`config.mk`:
```
export PLATFORM = asap7
export DESIGN_NAME = instr_fetch_unit
export DESIGN_NICKNAME = d
export VERILOG_FILES = /design/src/rtl/instr_fetch_unit_pkg.sv /design/src/rtl/instr_fetch_unit_fetch_buffer.sv /design/src/rtl/instr_fetch_unit.sv
export SDC_FILE = /design/constraint.sdc
export NUM_CORES = 1
export LEC_CHECK = 0
export ABC_AREA = 1
export BUFFER_PORTS_ARGS = -buffer_cell BUFx2_ASAP7_75t_R
export CAP_MARGIN = 20
export CORE_MARGIN = 0.5
export CORE_UTILIZATION = 30
export CORNER = TC
export CTS_CLUSTER_DIAMETER = 5
export DETAILED_ROUTE_END_ITERATION = 7
export GPL_TIMING_DRIVEN = 0
export HOLD_SLACK_MARGIN = 12.0
export REMOVE_ABC_BUFFERS = 1
export SYNTH_ARGS = -nofsm -noshare
export SYNTH_HDL_FRONTEND = slang
export SYNTH_SLANG_ARGS = --single-unit
```
`constraint.sdc`:
```
# times in ps, capacitances in fF
create_clock -name Clk -period 280 [get_ports Clk]
set_input_delay 56 -clock Clk [delete_from_list [all_inputs] [get_ports Clk]]
set_output_delay 56 -clock Clk [all_outputs]
set_load 2 [all_outputs]
```
`src/rtl/instr_fetch_unit_pkg.sv`:
```
// Shared types and widths for the instruction fetch unit and its word buffer.
package instr_fetch_unit_pkg;

  localparam int unsigned ADDR_W = 16;
  localparam int unsigned DATA_W = 32;
  localparam int unsigned DEPTH  = 2;

  typedef enum logic [1:0] {
    ST_IDLE  = 2'd0,
    ST_FETCH = 2'd1,
    ST_DONE  = 2'd2
  } fetch_state_e;

  typedef struct packed {
    logic [ADDR_W-1:0] pc;
    logic [DATA_W-1:0] word;
  } fetch_entry_t;

endpackage

```
`src/rtl/instr_fetch_unit_fetch_buffer.sv`:
```
// Two-entry FIFO of {pc, word} records; flush wins over push and pop on the same edge.
module fetch_buffer
  import instr_fetch_unit_pkg::*;
(
  input  logic         clk,
  input  logic         rst_n,
  input  logic         push,
  input  logic         pop,
  input  logic         flush,
  input  fetch_entry_t din,
  output fetch_entry_t dout,
  output logic [1:0]   count
);

  fetch_entry_t mem_q [DEPTH];
  fetch_entry_t mem_d [DEPTH];
  logic         rd_ptr_q, rd_ptr_d;
  logic         wr_ptr_q, wr_ptr_d;
  logic [1:0]   count_q, count_d;

  always_comb begin
    mem_d    = mem_q;
    rd_ptr_d = rd_ptr_q;
    wr_ptr_d = wr_ptr_q;
    count_d  = count_q;
    if (flush) begin
      rd_ptr_d = 1'b0;
      wr_ptr_d = 1'b0;
      count_d  = '0;
    end else begin
      if (push) begin
        mem_d[wr_ptr_q] = din;
        wr_ptr_d        = ~wr_ptr_q;
      end
      if (pop) rd_ptr_d = ~rd_ptr_q;
      count_d = count_q + {1'b0, push} - {1'b0, pop};
    end
  end

  always_ff @(posedge clk or negedge rst_n) begin
    if (!rst_n) begin
      mem_q    <= '{default: '0};
      rd_ptr_q <= 1'b0;
      wr_ptr_q <= 1'b0;
      count_q  <= '0;
    end else begin
      mem_q    <= mem_d;
      rd_ptr_q <= rd_ptr_d;
      wr_ptr_q <= wr_ptr_d;
      count_q  <= count_d;
    end
  end

  assign dout  = mem_q[rd_ptr_q];
  assign count = count_q;

endmodule

```
`src/rtl/instr_fetch_unit.sv`:
```
// Sequential instruction fetcher: walks the PC, reads RAM, and buffers words for decode.
module instr_fetch_unit
  import instr_fetch_unit_pkg::*;
#(
  parameter logic [ADDR_W-1:0] RESET_PC = 16'h0000,
  parameter logic [ADDR_W-1:0] END_ADDR = 16'hFFFF
) (
  input  logic              Clk,
  input  logic              Reset_n,
  input  logic              Start,
  input  logic              Stop,
  input  logic              Branch_Taken,
  input  logic [ADDR_W-1:0] Branch_Target,
  output logic              Ram_Enable,
  output logic              Ram_RW,
  output logic [ADDR_W-1:0] Ram_Address,
  input  logic [DATA_W-1:0] Ram_Out,
  output logic              Instr_Valid,
  input  logic              Instr_Ready,
  output logic [DATA_W-1:0] Instr,
  output logic [ADDR_W-1:0] Instr_PC,
  output logic              Done
);

  fetch_state_e      state_q, state_d;
  logic [ADDR_W-1:0] pc_q, pc_d;
  logic              issue, flush, pop;
  logic [1:0]        count;
  fetch_entry_t      head, push_entry;

  assign Instr_Valid = (count != 2'd0);
  assign pop         = Instr_Valid & Instr_Ready;

  // A full buffer can still accept a word when the head leaves on the same edge.
  always_comb begin
    state_d = state_q;
    pc_d    = pc_q;
    flush   = 1'b0;
    issue   = 1'b0;
    case (state_q)
      ST_FETCH: begin
        if (Branch_Taken) begin
          flush = 1'b1;
          pc_d  = Branch_Target;
        end else if (Stop) begin
          state_d = ST_IDLE;
        end else if ((count < 2'd2) || pop) begin
          issue = 1'b1;
          pc_d  = pc_q + 16'd1;
          if (pc_q == END_ADDR) state_d = ST_DONE;
        end
      end
      default: begin
        if (Start) begin
          flush   = 1'b1;
          pc_d    = RESET_PC;
          state_d = ST_FETCH;
        end else if (Branch_Taken) begin
          flush = 1'b1;
          pc_d  = Branch_Target;
        end
      end
    endcase
  end

  always_ff @(posedge Clk or negedge Reset_n) begin
    if (!Reset_n) begin
      state_q <= ST_IDLE;
      pc_q    <= RESET_PC;
    end else begin
      state_q <= state_d;
      pc_q    <= pc_d;
    end
  end

  assign push_entry = '{pc: pc_q, word: Ram_Out};

  fetch_buffer u_buf (
    .clk   (Clk),
    .rst_n (Reset_n),
    .push  (issue),
    .pop   (pop),
    .flush (flush),
    .din   (push_entry),
    .dout  (head),
    .count (count)
  );

  assign Ram_Enable  = issue;
  assign Ram_RW      = issue;
  assign Ram_Address = pc_q;
  assign Instr       = head.word;
  assign Instr_PC    = head.pc;
  assign Done        = (state_q == ST_DONE);

endmodule
```
Yosys cells after proc, flatten, opt, wreduce, memory -nomap -nowiden
Index checks and enable logic that the tools add are counted.
{"block": "op_classes", "add_sub_neg": 3, "order_cmp": 4, "eq_ne": 8, "muxes": 30, "bitwise": 6, "n_reduce_logical": 10}
{"operator": "48-bit 2-to-1 mux", "n": 4}
{"operator": "96-bit bitwise mux", "n": 1}
{"operator": "16-bit 2-to-1 mux", "n": 6}
{"operator": "48-bit demux with 1-bit select", "n": 1}
{"operator": "16-bit by 1-bit adder with 16-bit output (second input constant)", "n": 1}
{"operator": "16-bit equality test (second input constant)", "n": 1}
{"operator": "2-bit 2-to-1 mux", "n": 7}
{"operator": "3-bit != test (second input constant)", "n": 4}
{"operator": "1-bit 2-to-1 mux", "n": 11}
{"operator": "2-bit nonzero test", "n": 4}
{"operator": "2-bit >= comparator (second input constant)", "n": 2}
{"operator": "1-bit NOT with 2-bit output", "n": 2}
{"operator": "4-bit AND reduction", "n": 1}
{"operator": "1-bit NOT", "n": 3}
{"operator": "3-bit AND reduction", "n": 1}
{"operator": "3-bit nonzero test", "n": 1}
{"operator": "2-bit by 1-bit adder with 2-bit output", "n": 1}
{"operator": "2-bit by 1-bit equality test with 1-bit output (second input constant)", "n": 1}
{"operator": "2-bit equality test (second input constant)", "n": 1}
{"operator": "2-bit by 1-bit less-than comparator with 1-bit output (second input constant)", "n": 1}
{"operator": "2-bit less-than comparator (second input constant)", "n": 1}
{"operator": "2-bit != test (second input constant)", "n": 1}
{"operator": "2-bit AND reduction", "n": 1}
{"operator": "2-bit by 1-bit subtractor with 2-bit output", "n": 1}
{"operator": "3 further kinds", "n": 3}
{"block": "word_totals", "reg_bits": 118, "elab_cells": 70}

Logic depth before layout (Yosys ltp)
Gate-level depths: netlist of run 1.
{"block": "depth", "depth_word": 10, "depth_mapped": 10, "depth_no_buf": 9}

By module
Synthesis of run 1 repeated with hierarchy kept, for this count alone.
{"block": "unflattened", "cells_unflattened": 659, "area_unflattened_um2": 97.424}
{"mod": "fetch_buffer", "n_inst": 1, "cells_per_inst": 446, "area_per_inst_um2": 72.608, "seq_area_each_um2": 37.908}
{"mod": "instr_fetch_unit", "n_inst": 1, "cells_per_inst": 213, "area_per_inst_um2": 24.815, "seq_area_each_um2": 6.823}

Least setup slack after synthesis of run 1
Ideal clock, no wire load.
{"block": "synth_timing", "path_kind": "reg-to-reg", "startpoint": "register state_q[1]", "endpoint": "register pc_q[14] (netlist: Ram_Address[14])", "arrival_time_ps": 257.2, "required_time_ps": 257.8, "setup_slack_ps": 0.7, "stages_incl_launch_ff": 11, "n_path_buf": 2, "synth_period_minus_slack_ps": 279.3, "path_cell_list": "DFFASRHQNx1 > INVx2 > NOR2x2 > BUFx6f > NOR2x2 > NOR2x2 > INVx2 > NOR2x2 > BUFx3 > AND2x2 > AOI21x1"}
{"block": "synth_via", "elab_chain_len": 3, "word_cells_on_any_way": 6}
{"element": "start, declared", "line": "instr_fetch_unit.sv:25", "source": "fetch_state_e state_q, state_d;"}
{"element": "start signal, assigned", "line": "instr_fetch_unit.sv:71", "source": "state_q <= state_d;"}
{"element": "2-bit by 1-bit equality test with 1-bit output (*)", "line": "instr_fetch_unit.sv:40", "source": "case (state_q)"}
{"element": "3-bit != test (no source line) / 3-bit nonzero test (equally long branches)"}
{"element": "3-bit AND reduction (no source line)"}
{"element": "end signal, assigned", "line": "instr_fetch_unit.sv:72", "source": "pc_q <= pc_d;"}
{"element": "end, declared", "line": "instr_fetch_unit.sv:26", "source": "logic [ADDR_W-1:0] pc_q, pc_d;"}
Every way passes the cells marked *; elsewhere a longest branch is shown, timed or not.
A chain may end at the register's enable or synchronous reset.

Worst setup path after layout of run 1
{"block": "layout_timing", "startpoint": "register u_buf.rd_ptr_q", "endpoint": "output Instr[12]"}
{"block": "layout_via", "elab_chain_len": 4}
{"element": "start, declared", "line": "instr_fetch_unit_fetch_buffer.sv:17", "source": "logic rd_ptr_q, rd_ptr_d;"}
{"element": "start signal, assigned", "line": "instr_fetch_unit_fetch_buffer.sv:48", "source": "rd_ptr_q <= rd_ptr_d;"}
{"element": "1-bit NOT with 2-bit output (not written as such)", "line": "instr_fetch_unit_fetch_buffer.sv:54", "source": "assign dout = mem_q[rd_ptr_q];"}
{"element": "48-bit 2-to-1 mux (not written as such) (3 in series)", "line": "instr_fetch_unit_fetch_buffer.sv:54"}
{"element": "end, declared", "line": "instr_fetch_unit.sv:20", "source": "output logic [DATA_W-1:0] Instr,"}
Every way passes these cells. The select of a mux whose other input is x is not followed.

==> results of run 1 <==
## kinds of logic after synthesis
logic type	count (synthesis)
other	1
buffers and inverters	120
AO/OA/AOI/OAI	206
AND/OR/NAND/NOR	233
XOR/XNOR	4
flip-flops	118
## final timing paths
path | end | slack, ps
setup / recovery | Instr[12] | -78
hold / removal | u_buf.mem_q[54]$_DFFE_PN0P_ | 18
setup reg to reg | u_buf.mem_q[24]$_DFFE_PN0P_ | -58
hold reg to reg | state_q[1]$_DFFE_PN0P_ | 62
max in group asynchronous | u_buf.mem_q[7]$_DFFE_PN0P_ | 132
min in group asynchronous | u_buf.mem_q[35]$_DFFE_PN0P_ | 18
## repair_timing
action                                  CTS  global route
endpoints found under the setup margin  174           172
cloned                                   20             1
setup buffers                            49            24
hold buffers                             87            12
resized for setup                       228            60
endpoints found under the hold margin   124            12
pin swaps                                11             6
## power breakdown
part           switching, mW  internal (mW)
logic                  0.694          0.889
clock network          0.211          0.361
registers              0.283          0.850
## through the flow
stage | worst slack, ps | util (%) | hold WS, ps | TNS, ps
floorplan | -318 | - | 34.8 | -32954
global placement | -440 | 34.8 | 61.2 | -48907
global route | -89.4 | 47.2 | 12.1 | -8267
finish | -77.8 | 47.2 | 17.6 | -7124
CTS | -75.9 | 45.7 | 12.0 | -6658
detailed placement | -134 | 36.2 | 62.5 | -9203
## layout by cell type (no fill, tap or decap), types with 3 or more instances in the layout
cell type	n
AOI22x1	3
OR3x1	3
BUFx2	186
BUFx12f	35
NOR2x2	110
AO21x2	30
BUFx8	4
BUFx16f	4
OA21x2	11
NAND2x1	17
AND2x4	3
BUFx4f	9
INVx1	64
BUFx6f	25
INVx3	4
NAND2x2	3
NOR2x1	66
BUFx3	63
AOI21x1	21
TIEHIx1	118
BUFx10	21
OAI22x1	4
INVx2	15
DFFASRHQNx1	118
AND2x2	18
AND3x1	10
OAI21x1	11
XOR2x2	3
AO21x1	124
## registers in the layout, indices dropped and copies added, names as in the netlist
signal          flops
u_buf.wr_ptr_q      1
u_buf.rd_ptr_q      1
u_buf.mem_q        96
Ram_Address        16
u_buf.count         2
state_q             2
## critical path: cells and delay by family, from the launching register on
kind                   cells  cell delay, ps
AND/OR/NAND/NOR            1              10
buffers and inverters      5             109
AO/OA/AOI/OAI              1              18
flip-flops                 1              72
## layer usage
layer  GRT usage [%]  wire [um]  vias to the layer above
M1                 -          -                     2896
M5              1.62         41                        0
M6                 0          0                        0
M2              19.1        882                     4091
M4              2.81        216                       62
M3              16.8       1180                      414
M7                 0          0                        -
## layout make-up
cell class                      instances  area (um^2)
Fill cell                            1518          164
Timing Repair Buffer                  323         34.9
Clock inverter                          5        0.379
Tie cell                              118         5.16
Inverter                               81         3.86
Sequential cell                       118         44.7
Clock buffer                           27         4.93
Multi-Input combinational cell        445         48.6
Tap cell                              130         3.79
==> reports/qor.yml, run 1 <==
status:
  status: "finished with violations"
  failed_checks: "negative setup slack"
placement:
  dpl.hpwl_um: 1330
  portBuffers: 121
  gp_congestion: 0.519
  place_area_um2: 112
  dp_cells: 1030
yosys:
  synthMostInstantiatedCell: "NOR2x1"
  netlist_area_um2: 94.1
  synth_top_cell_area_share_pct: 47.5
  async_flop_share_pct: 100
  synth_area_leaders: "DFFASRHQNx1 48%, NOR2x1 16%, AO21x1 12%"
  avgSynthCellArea_um2: 0.138
  synth_common_cells: "169 x NOR2x1, 124 x AO21x1, 118 x DFFASRHQNx1"
  synthesis.instances: 682
  synthFlopType: "DFFASRHQNx1"
  synth_compound_area_share_pct: 21.3
  yosys_warnings: 1
  yosysSeqAreaShare_pct: 47.5
  synth_comb_area_leader: "simple AND/OR/NAND/NOR gates"
  synth_xor_area_share_pct: 0.682
  synthAdderAreaFrac_pct: 0
  synth_top_area_cell: "DFFASRHQNx1"
  synthSimpleGateAreaFrac_pct: 22.4
  synth-seq-cells: 118
  ys_types: 30
grt:
  grt_pass1_vias: 6919
  grt-ovfl-total: 0
  grtUsageTotal_pct: 8.27
  grt_max_degree: 44
  grt_pass1_wl_um: 3580
route:
  num_vias: 7463
  ant_nets: 0
  routedWlPerCell_um: 1.86
  viasPerCell: 5.98
  wl_um: 2320
  first_iter_violations: 90
  first_pass_iters: 4
  remaining_drc_errors: 0
power:
  power_mw: 3.29
  p_per_area_mw_per_mm2: 22500
  irDropWorstVdd_uv: 5740
  power.leakage_nw: 131
setup_path:
  cpPeakStageDelay_ps: 72
  crit_arrival_ps: 302
  worstSetupPathType: "flip-flop to output pin"
  start_kind: "flip-flop"
  r2r_cells: 12
  cp-end-kind: "output pin"
  cp_slowest_cell: "DFFASRHQNx1"
  path_cells: "BUFx10, BUFx12f, BUFx12f, BUFx12f, NOR2x1, AO21x1, BUFx3"
  path_max_fanout: 6
  crit_start: "u_buf.rd_ptr_q$_DFFE_PN0P_"
  r2r-start: "state_q[1]$_DFFE_PN0P_"
  cp.required_ps: 224
  critPathMostFrequentCell: "BUFx12f"
cts:
  clk_pin_slew_ps: 16
  cts_buffer_depth: 2
  insertion_delay_ps: 85
  cts_tree: "done"
  numCtsBuffers: 17
  cts.sinks: 118
  cts-root-buf: "BUFx4"
  htreeDepth: 4
floorplanning:
  core-area_um2: 310
  die_area_um2: 350
  die_x_um: 18.7
  rows: 65
  start_util_pct: 30.4
  dieHeight_um: 18.7
  ioPinCount: 122
timing:
  period_needed_ps: 358
  slew_headroom_pct: 48.5
  worst_pin_slew_ps: 165
  fin_crit_sh_pct: 128
  setup_slack_ps: -77.8
  hold_viol_final: 0
  rsz0062_at_grt: "true"
  fmax_mhz: 2790
  clock-skew-final_ps: 6.96
  maxSlewViolCount: 0
  setup_viol: 159
cells_and_area:
  finalNonFillerCells: 1247
  drive_gt1_share_pct: 49.6
  antenna_cells: 0
  syn_to_final_growth_pct: 55.5
  fin_nets: 1158
  final_area_um2: 146
min_path:
  hold_start: "Ram_Out[6]"
  hold_path.class: "input port to flip-flop"
  whs_path_depth: 3
run:
  maxCapViolations: 0
Note: power is estimated with default switching activity, not from simulation.
==> run 2, diff against run 1 <==
--- a/config.mk
+++ b/config.mk
@@ -16,6 +16,7 @@
 export GPL_TIMING_DRIVEN = 0
 export HOLD_SLACK_MARGIN = 12.0
 export REMOVE_ABC_BUFFERS = 1
+export SLEW_MARGIN = 5
 export SYNTH_ARGS = -nofsm -noshare
 export SYNTH_HDL_FRONTEND = slang
 export SYNTH_SLANG_ARGS = --single-unit
==> constraint.sdc (replaced) <==
# times in ps, capacitances in fF
create_clock -name Clk -period 373 [get_ports Clk]
set_input_delay 74.6 -clock Clk [delete_from_list [all_inputs] [get_ports Clk]]
set_output_delay 74.6 -clock Clk [all_outputs]
set_load 2 [all_outputs]
==> run 2 against run 1 <==
The flow now finishes without violations. Flip-flop and latch count is the same. Global-route usage down 1.6 points. Die area unchanged. Clock power down 27%. Design area down 17%. Clock skew down 0.69 ps. Register-to-register slack better by 76 ps. Worst setup slack better by 90 ps. Cell count is 11% lower. Wire length decreased by 18%. Critical path type unchanged. Largest power group unchanged.
==> reports/qor.yml, run 2 (same netlist as run 1, synthesis figures left out) <==
status:
  status: "finished clean"
cells_and_area:
  drive_gt1_share_pct: 30.7  # -19 points
  antenna_cells: 0  # unchanged
  fin_nets: 1026  # -11%
  syn_to_final_growth_pct: 29.3
  fill_cells: 1562  # +2.9%
  utilization_pct: 39.3  # -8.0 points
  largest_reg_flops: 96  # unchanged
  final_cell_mix: "169 x NOR2x1, 154 x BUFx2, 124 x AO21x1"
  final_common_cell: "NOR2x1"
  top_register: "u_buf.mem_q"
setup_path:
  reg2reg_to: "u_buf.mem_q[49]$_DFFE_PN0P_"
  start_kind: "flip-flop"
  path_max_fanout: 12  # +6
  worstSetupEndpoint: "Instr[7]"
  crit_arrival_ps: 286  # -16 ps
  r2r_cells: 11  # -1
  r2r_slack_ps: 19  # +76 ps
  cp.required_ps: 298  # +74 ps
  r2r-start: "state_q[1]$_DFFE_PN0P_"
  cp_slowest_cell: "DFFASRHQNx1"
  cp-end-kind: "output pin"
  cpPeakStageDelay_ps: 71  # about the same
  crit_start: "u_buf.rd_ptr_q$_DFFE_PN0P_"
  worstSetupPathType: "flip-flop to output pin"
  path_cells: "BUFx10, BUFx6f, NOR2x1, AO21x1, BUFx2"
cts:
  numCtsBuffers: 17  # unchanged
  cts_tree: "done"
  cts_buffer_depth: 2  # unchanged
  insertion_delay_ps: 85  # about the same
  htreeDepth: 4  # unchanged
  cts.sinks: 118  # unchanged
  cts-root-buf: "BUFx4"
  clk_pin_slew_ps: 17  # about the same
route:
  viasPerCell: 5.97  # -0.21%
  first_iter_violations: 167  # +86%
  remaining_drc_errors: 0  # unchanged
  first_pass_iters: 4  # unchanged
  routedWlPerCell_um: 1.70  # -8.6%
  ant_nets: 0  # unchanged
  wl_um: 1900  # -18%
  num_vias: 6659  # -11%
timing:
  slew_headroom_pct: 50.6  # +2.0 points
  tns_ps: 0  # +7124 ps
  period_needed_ps: 361
  setup_slack_ps: 12.4  # +90.2 ps
  rsz0062_at_grt: "true"
  fin_crit_sh_pct: 96.7
  hold_viol_final: 0  # unchanged
  clock-skew-final_ps: 6.27  # -0.687 ps
  maxSlewViolCount: 0  # unchanged
  worst_pin_slew_ps: 158  # -6.45 ps
  setup_viol: 0  # -100%
  fin_hold_ws_ps: 18.9  # +1.22 ps
  fmax_mhz: 2770
power:
  irDropWorstVdd_uv: 3950  # -31%
  power_mw: 2.14  # -35%
  power.leakage_nw: 87.9  # -33%
  p_per_area_mw_per_mm2: 17600  # -22%
grt:
  grt_max_degree: 49  # +11%
  grt_pass1_vias: 6048  # -13%
  grtUsageTotal_pct: 6.72  # -1.6 points
  grt_pass1_wl_um: 2960  # -17%
  grt-ovfl-total: 0  # unchanged
floorplanning:
  die_area_um2: 350  # unchanged
  core-area_um2: 310  # unchanged
  start_util_pct: 30.4  # unchanged
  dieHeight_um: 18.7  # unchanged
  ioPinCount: 122  # unchanged
  die_x_um: 18.7  # unchanged
  rows: 65  # unchanged
placement:
  gp_congestion: 0.519  # unchanged
  portBuffers: 121  # unchanged
  dpl.hpwl_um: 1340  # +0.77%
  pre_cts_ws_ps: -73.1  # +61.0 ps
min_path:
  hold_path.class: "input port to asynchronous set/reset pin"
run:
  maxCapViolations: 0  # unchanged
[run 2: worst min path at each step]
stage / startpoint / endpoint / slack (ps) / cells after the start
detailed placement: state_q[1]$_DFFE_PN0P_ / state_q[1]$_DFFE_PN0P_ / 62 / 1
finish: Reset_n / u_buf.wr_ptr_q$_DFFE_PN0P_ / 19 / 2
global route: Branch_Target[6] / Ram_Address[6]$_DFFE_PN0P_ / 14 / 3
CTS: Branch_Target[7] / Ram_Address[7]$_DFFE_PN0P_ / 12 / 3
floorplan: Reset_n / Ram_Address[0]$_DFFE_PN0P_ / 53 / 0
global placement: state_q[1]$_DFFE_PN0P_ / state_q[1]$_DFFE_PN0P_ / 61 / 1
[run 2: power by group]
| group | switching (mW) | total (mW) | internal, mW | leakage (nW) |
|---|---|---|---|---|
| Clock | 0.168 | 0.416 | 0.248 | 7.28 |
| Combinational | 0.447 | 0.932 | 0.485 | 59.7 |
| Sequential | 0.160 | 0.797 | 0.637 | 20.9 |
| Total | 0.775 | 2.14 | 1.37 | 87.9 |
[run 2: what timing repair did]
item / 4_1_cts / 5_1_grt
endpoints found under the setup margin: 81 / 41
cloned: 0 / 2
hold endpoints to repair: 58 / 3
hold buffers: 34 / 2
setup buffers: 6 / 12
resized for setup: 7 / 2
[run 2: layout make-up]
| cell class | count | area (um^2) | area share, % |
|---|---|---|---|
| clock buffer | 22 | 4.30 | 3.53 |
| multi-input combinational | 443 | 41.9 | 34.4 |
| tie | 118 | 5.16 | 4.24 |
| timing repair buffer | 193 | 17.4 | 14.3 |
| inverter | 81 | 3.59 | 2.95 |
| sequential | 118 | 44.7 | 36.8 |
| clock inverter | 10 | 0.816 | 0.671 |
| tap | 130 | 3.79 | 3.11 |
[run 2: per-stage QoR]
stage,area [um^2],cells
4_1_cts,121,1102
3_5_place_dp,113,1032
2_1_floorplan,95.3,760
6_report,122,1115
3_3_place_gp,108,1011
5_1_grt,122,1115
[run 2: metal layers]
layer | up-vias | wire length [um] | global-route usage [%]
M7 | - | 0 | 0
M4 | 56 | 155 | 2.53
M6 | 0 | 0 | 0
M3 | 301 | 884 | 12.7
M1 | 2631 | - | -
M5 | 0 | 36 | 1.61
M2 | 3671 | 822 | 16.2
[run 2: worst max-delay path, delay by kind of cell, from the launching register on]
kind                   cells  cell delay [ps]
buffers and inverters      3               83
flip-flops                 1               71
AO/OA/AOI/OAI              1               25
AND/OR/NAND/NOR            1               12
==> run 3, diff against run 2 <==
--- a/config.mk
+++ b/config.mk
@@ -8,6 +8,9 @@
 export ABC_AREA = 1
 export BUFFER_PORTS_ARGS = -buffer_cell BUFx2_ASAP7_75t_R
 export CAP_MARGIN = 20
+export CELL_PAD_IN_SITES_DETAIL_PLACEMENT = 0
+export CELL_PAD_IN_SITES_GLOBAL_PLACEMENT = 1
+export CORE_ASPECT_RATIO = 1.25
 export CORE_MARGIN = 0.5
 export CORE_UTILIZATION = 30
 export CORNER = TC
@@ -15,6 +18,7 @@
 export DETAILED_ROUTE_END_ITERATION = 7
 export GPL_TIMING_DRIVEN = 0
 export HOLD_SLACK_MARGIN = 12.0
+export PLACE_DENSITY_LB_ADDON = 0.1
 export REMOVE_ABC_BUFFERS = 1
 export SLEW_MARGIN = 5
 export SYNTH_ARGS = -nofsm -noshare
==> run 3 against run 2 <==
Worst setup slack lost 1.1 ps. Via count down 2.3%. Design area rose by 1.2%. Clock skew up 0.22 ps. Wire length increased by 4.9%. Cell count rose by 1.9%. Sequential power hardly changed. Worst hold slack worse by 2.6 ps. Critical endpoint is now Instr[16]. Non-clock buffer count up 6. Largest power group unchanged. Core utilization grew 0.38 points.
==> reports/qor.yml, run 3 (same netlist as run 1, synthesis figures left out) <==
status:
  status: "finished clean"
timing:
  setup_viol: 0  # unchanged
  maxSlewViolCount: 0  # unchanged
  fmax_mhz: 2760  # -0.31%
  setup_slack_ps: 11.3  # -1.11 ps
  period_needed_ps: 362  # +1.11 ps
  tns_ps: 0  # unchanged
  slew_headroom_pct: 51.1  # +0.58 points
  rsz0062_at_grt: "true"
  fin_hold_ws_ps: 16.2  # -2.64 ps
  clock-skew-final_ps: 6.49  # +0.218 ps
  hold_viol_final: 0  # unchanged
  worst_pin_slew_ps: 156  # -1.86 ps
  fin_crit_sh_pct: 97.0  # +0.30 points
setup_path:
  r2r_cells: 10  # -1
  path_max_fanout: 9  # -3
  start_kind: "flip-flop"
  cp.required_ps: 298  # about the same
  reg2reg_to: "Ram_Address[4]$_DFFE_PN0P_"
  crit_start: "u_buf.rd_ptr_q$_DFFE_PN0P_"
  r2r_slack_ps: 19  # about the same
  cp_slowest_cell: "DFFASRHQNx1"
  r2r-start: "state_q[1]$_DFFE_PN0P_"
  cpPeakStageDelay_ps: 68  # -3 ps
  cp-end-kind: "output pin"
  path_cells: "BUFx10, BUFx12f, BUFx6f, NOR2x1, AO21x1, BUFx2"
  worstSetupPathType: "flip-flop to output pin"
  crit_arrival_ps: 287  # about the same
power:
  switching_share_pct: 35.3  # -0.82 points
  p_sw_mw: 0.762  # -1.7%
  power.share.sequential_pct: 37.0  # -0.2 points
  p_comb_share_pct: 43.4  # about the same
  irDropWorstVdd_uv: 4630  # +17%
  clkPwrFrac_pct: 19.6  # +0.2 points
  p_int_mw: 1.39  # +1.8%
  power.leakage_nw: 89.9  # +2.3%
  p_per_area_mw_per_mm2: 17500  # -0.69%
cts:
  insertion_delay_ps: 85  # about the same
  cts.sinks: 118  # unchanged
  htreeDepth: 4  # unchanged
  cts-root-buf: "BUFx4"
  clk_pin_slew_ps: 15  # -2 ps
  cts_buffer_depth: 2  # unchanged
  cts_tree: "done"
  numCtsBuffers: 17  # unchanged
run:
  maxCapViolations: 0  # unchanged
floorplanning:
  dieHeight_um: 20.8  # +11%
  start_util_pct: 30.3  # -0.087 points
  ioPinCount: 122  # unchanged
  die_area_um2: 350  # about the same
  rows: 73  # +12%
  core-area_um2: 311  # +0.29%
  die_x_um: 16.8  # -10%
grt:
  grt_max_degree: 52  # +6.1%
  grt_pass1_wl_um: 3160  # +6.6%
  grt_pass1_vias: 6281  # +3.9%
  grtUsageTotal_pct: 7.16  # +0.44 points
  grt-ovfl-total: 0  # unchanged
cells_and_area:
  drive_gt1_share_pct: 31.4  # +0.75 points
  utilization_pct: 39.6  # +0.38 points
  final_area_um2: 123  # +1.2%
  syn_to_final_growth_pct: 30.9
  largest_reg_flops: 96  # unchanged
  final_cell_mix: "166 x NOR2x1, 152 x BUFx2, 124 x AO21x1"
  fin_nets: 1032  # +0.58%
  antenna_cells: 0  # unchanged
  final_common_cell: "NOR2x1"
  top_register: "u_buf.mem_q"
placement:
  portBuffers: 121  # unchanged
  dpl.hpwl_um: 1410  # +5.3%
  pre_cts_ws_ps: -87.6  # -14.5 ps
  gp_congestion: 0.519  # unchanged
  place_area_um2: 113  # +0.31%
route:
  first_iter_violations: 94  # -44%
  num_vias: 6504  # -2.3%
  viasPerCell: 5.73  # -4.1%
  wl_um: 1990  # +4.9%
  remaining_drc_errors: 0  # unchanged
  ant_nets: 0  # unchanged
  routedWlPerCell_um: 1.75  # +3.0%
  first_pass_iters: 2  # -2
min_path:
  hold_start: "Branch_Target[7]"
  hold_path.class: "input port to flip-flop"
  whs_path_depth: 3
  min_to: "Ram_Address[7]$_DFFE_PN0P_"
-- run 3: cell count changes in the layout (fill, tap and decap cells not counted), sizes merged --
cell,before,now
BUF,215,225
INV,91,86
-- run 3: cell type report --
class | instances | area [um^2]
Sequential cell | 118 | 44.7
Multi-Input combinational cell | 443 | 42.1
Timing Repair Buffer | 199 | 18.1
Tie cell | 118 | 5.16
Fill cell | 1726 | 188
Inverter | 81 | 3.60
Clock buffer | 26 | 4.83
Tap cell | 146 | 4.26
Clock inverter | 5 | 0.408
-- run 3: repair_timing --
item,in CTS,in global routing
gates resized for setup,7,11
cloned,2,0
endpoints found under the setup margin,79,40
hold buffers,35,2
setup buffers,9,14
pin swaps,3,3
hold endpoints to repair,61,4
-- run 3: worst max-delay path by stage --
stage / endpoint / slack (ps) / depth (start not counted)
2_1_floorplan: u_buf.mem_q[50]$_DFFE_PN0P_ / -225 / 5
3_3_place_gp: u_buf.mem_q[73]$_DFFE_PN0P_ / -373 / 6
3_5_place_dp: u_buf.mem_q[71]$_DFFE_PN0P_ / -88 / 12
4_1_cts: Instr_PC[4] / 2 / 6
5_1_grt: Instr[16] / -1 / 6
6_report: Instr[16] / 11 / 6
-- run 3: power by group through the flow --
stage               Clock [mW]  Sequential [mW]  Combinational, mW
finish                   0.423            0.799              0.935
global route             0.444            0.814              0.991
CTS                      0.433            0.799              0.938
detailed placement           0            0.807              0.913
global placement             0            0.817              0.900
floorplan                    0            0.798              0.692
-- run 3: stage by stage --
stage	instances	total power, mW
2_1_floorplan	760	1.49
3_3_place_gp	1027	1.72
3_5_place_dp	1048	1.72
4_1_cts	1121	2.17
5_1_grt	1136	2.25
6_report	1136	2.16
-- run 3: worst max-delay path, delay by kind of cell, from the launching register on --
family	cells	cell delay [ps]
DFF	1	68
buffers and inverters	4	95
AOI/OAI and AO/OA	1	23
and+or+nand+nor	1	12
-- run 3: per-layer routing --
metal | wire [um] | vias up | GRT usage, %
M1 | - | 2642 | -
M2 | 842 | 3564 | 15.9
M3 | 1000 | 228 | 14.8
M4 | 95 | 70 | 2.16
M5 | 50 | 0 | 2.00
M6 | 0 | 0 | 0
M7 | 0 | - | 0
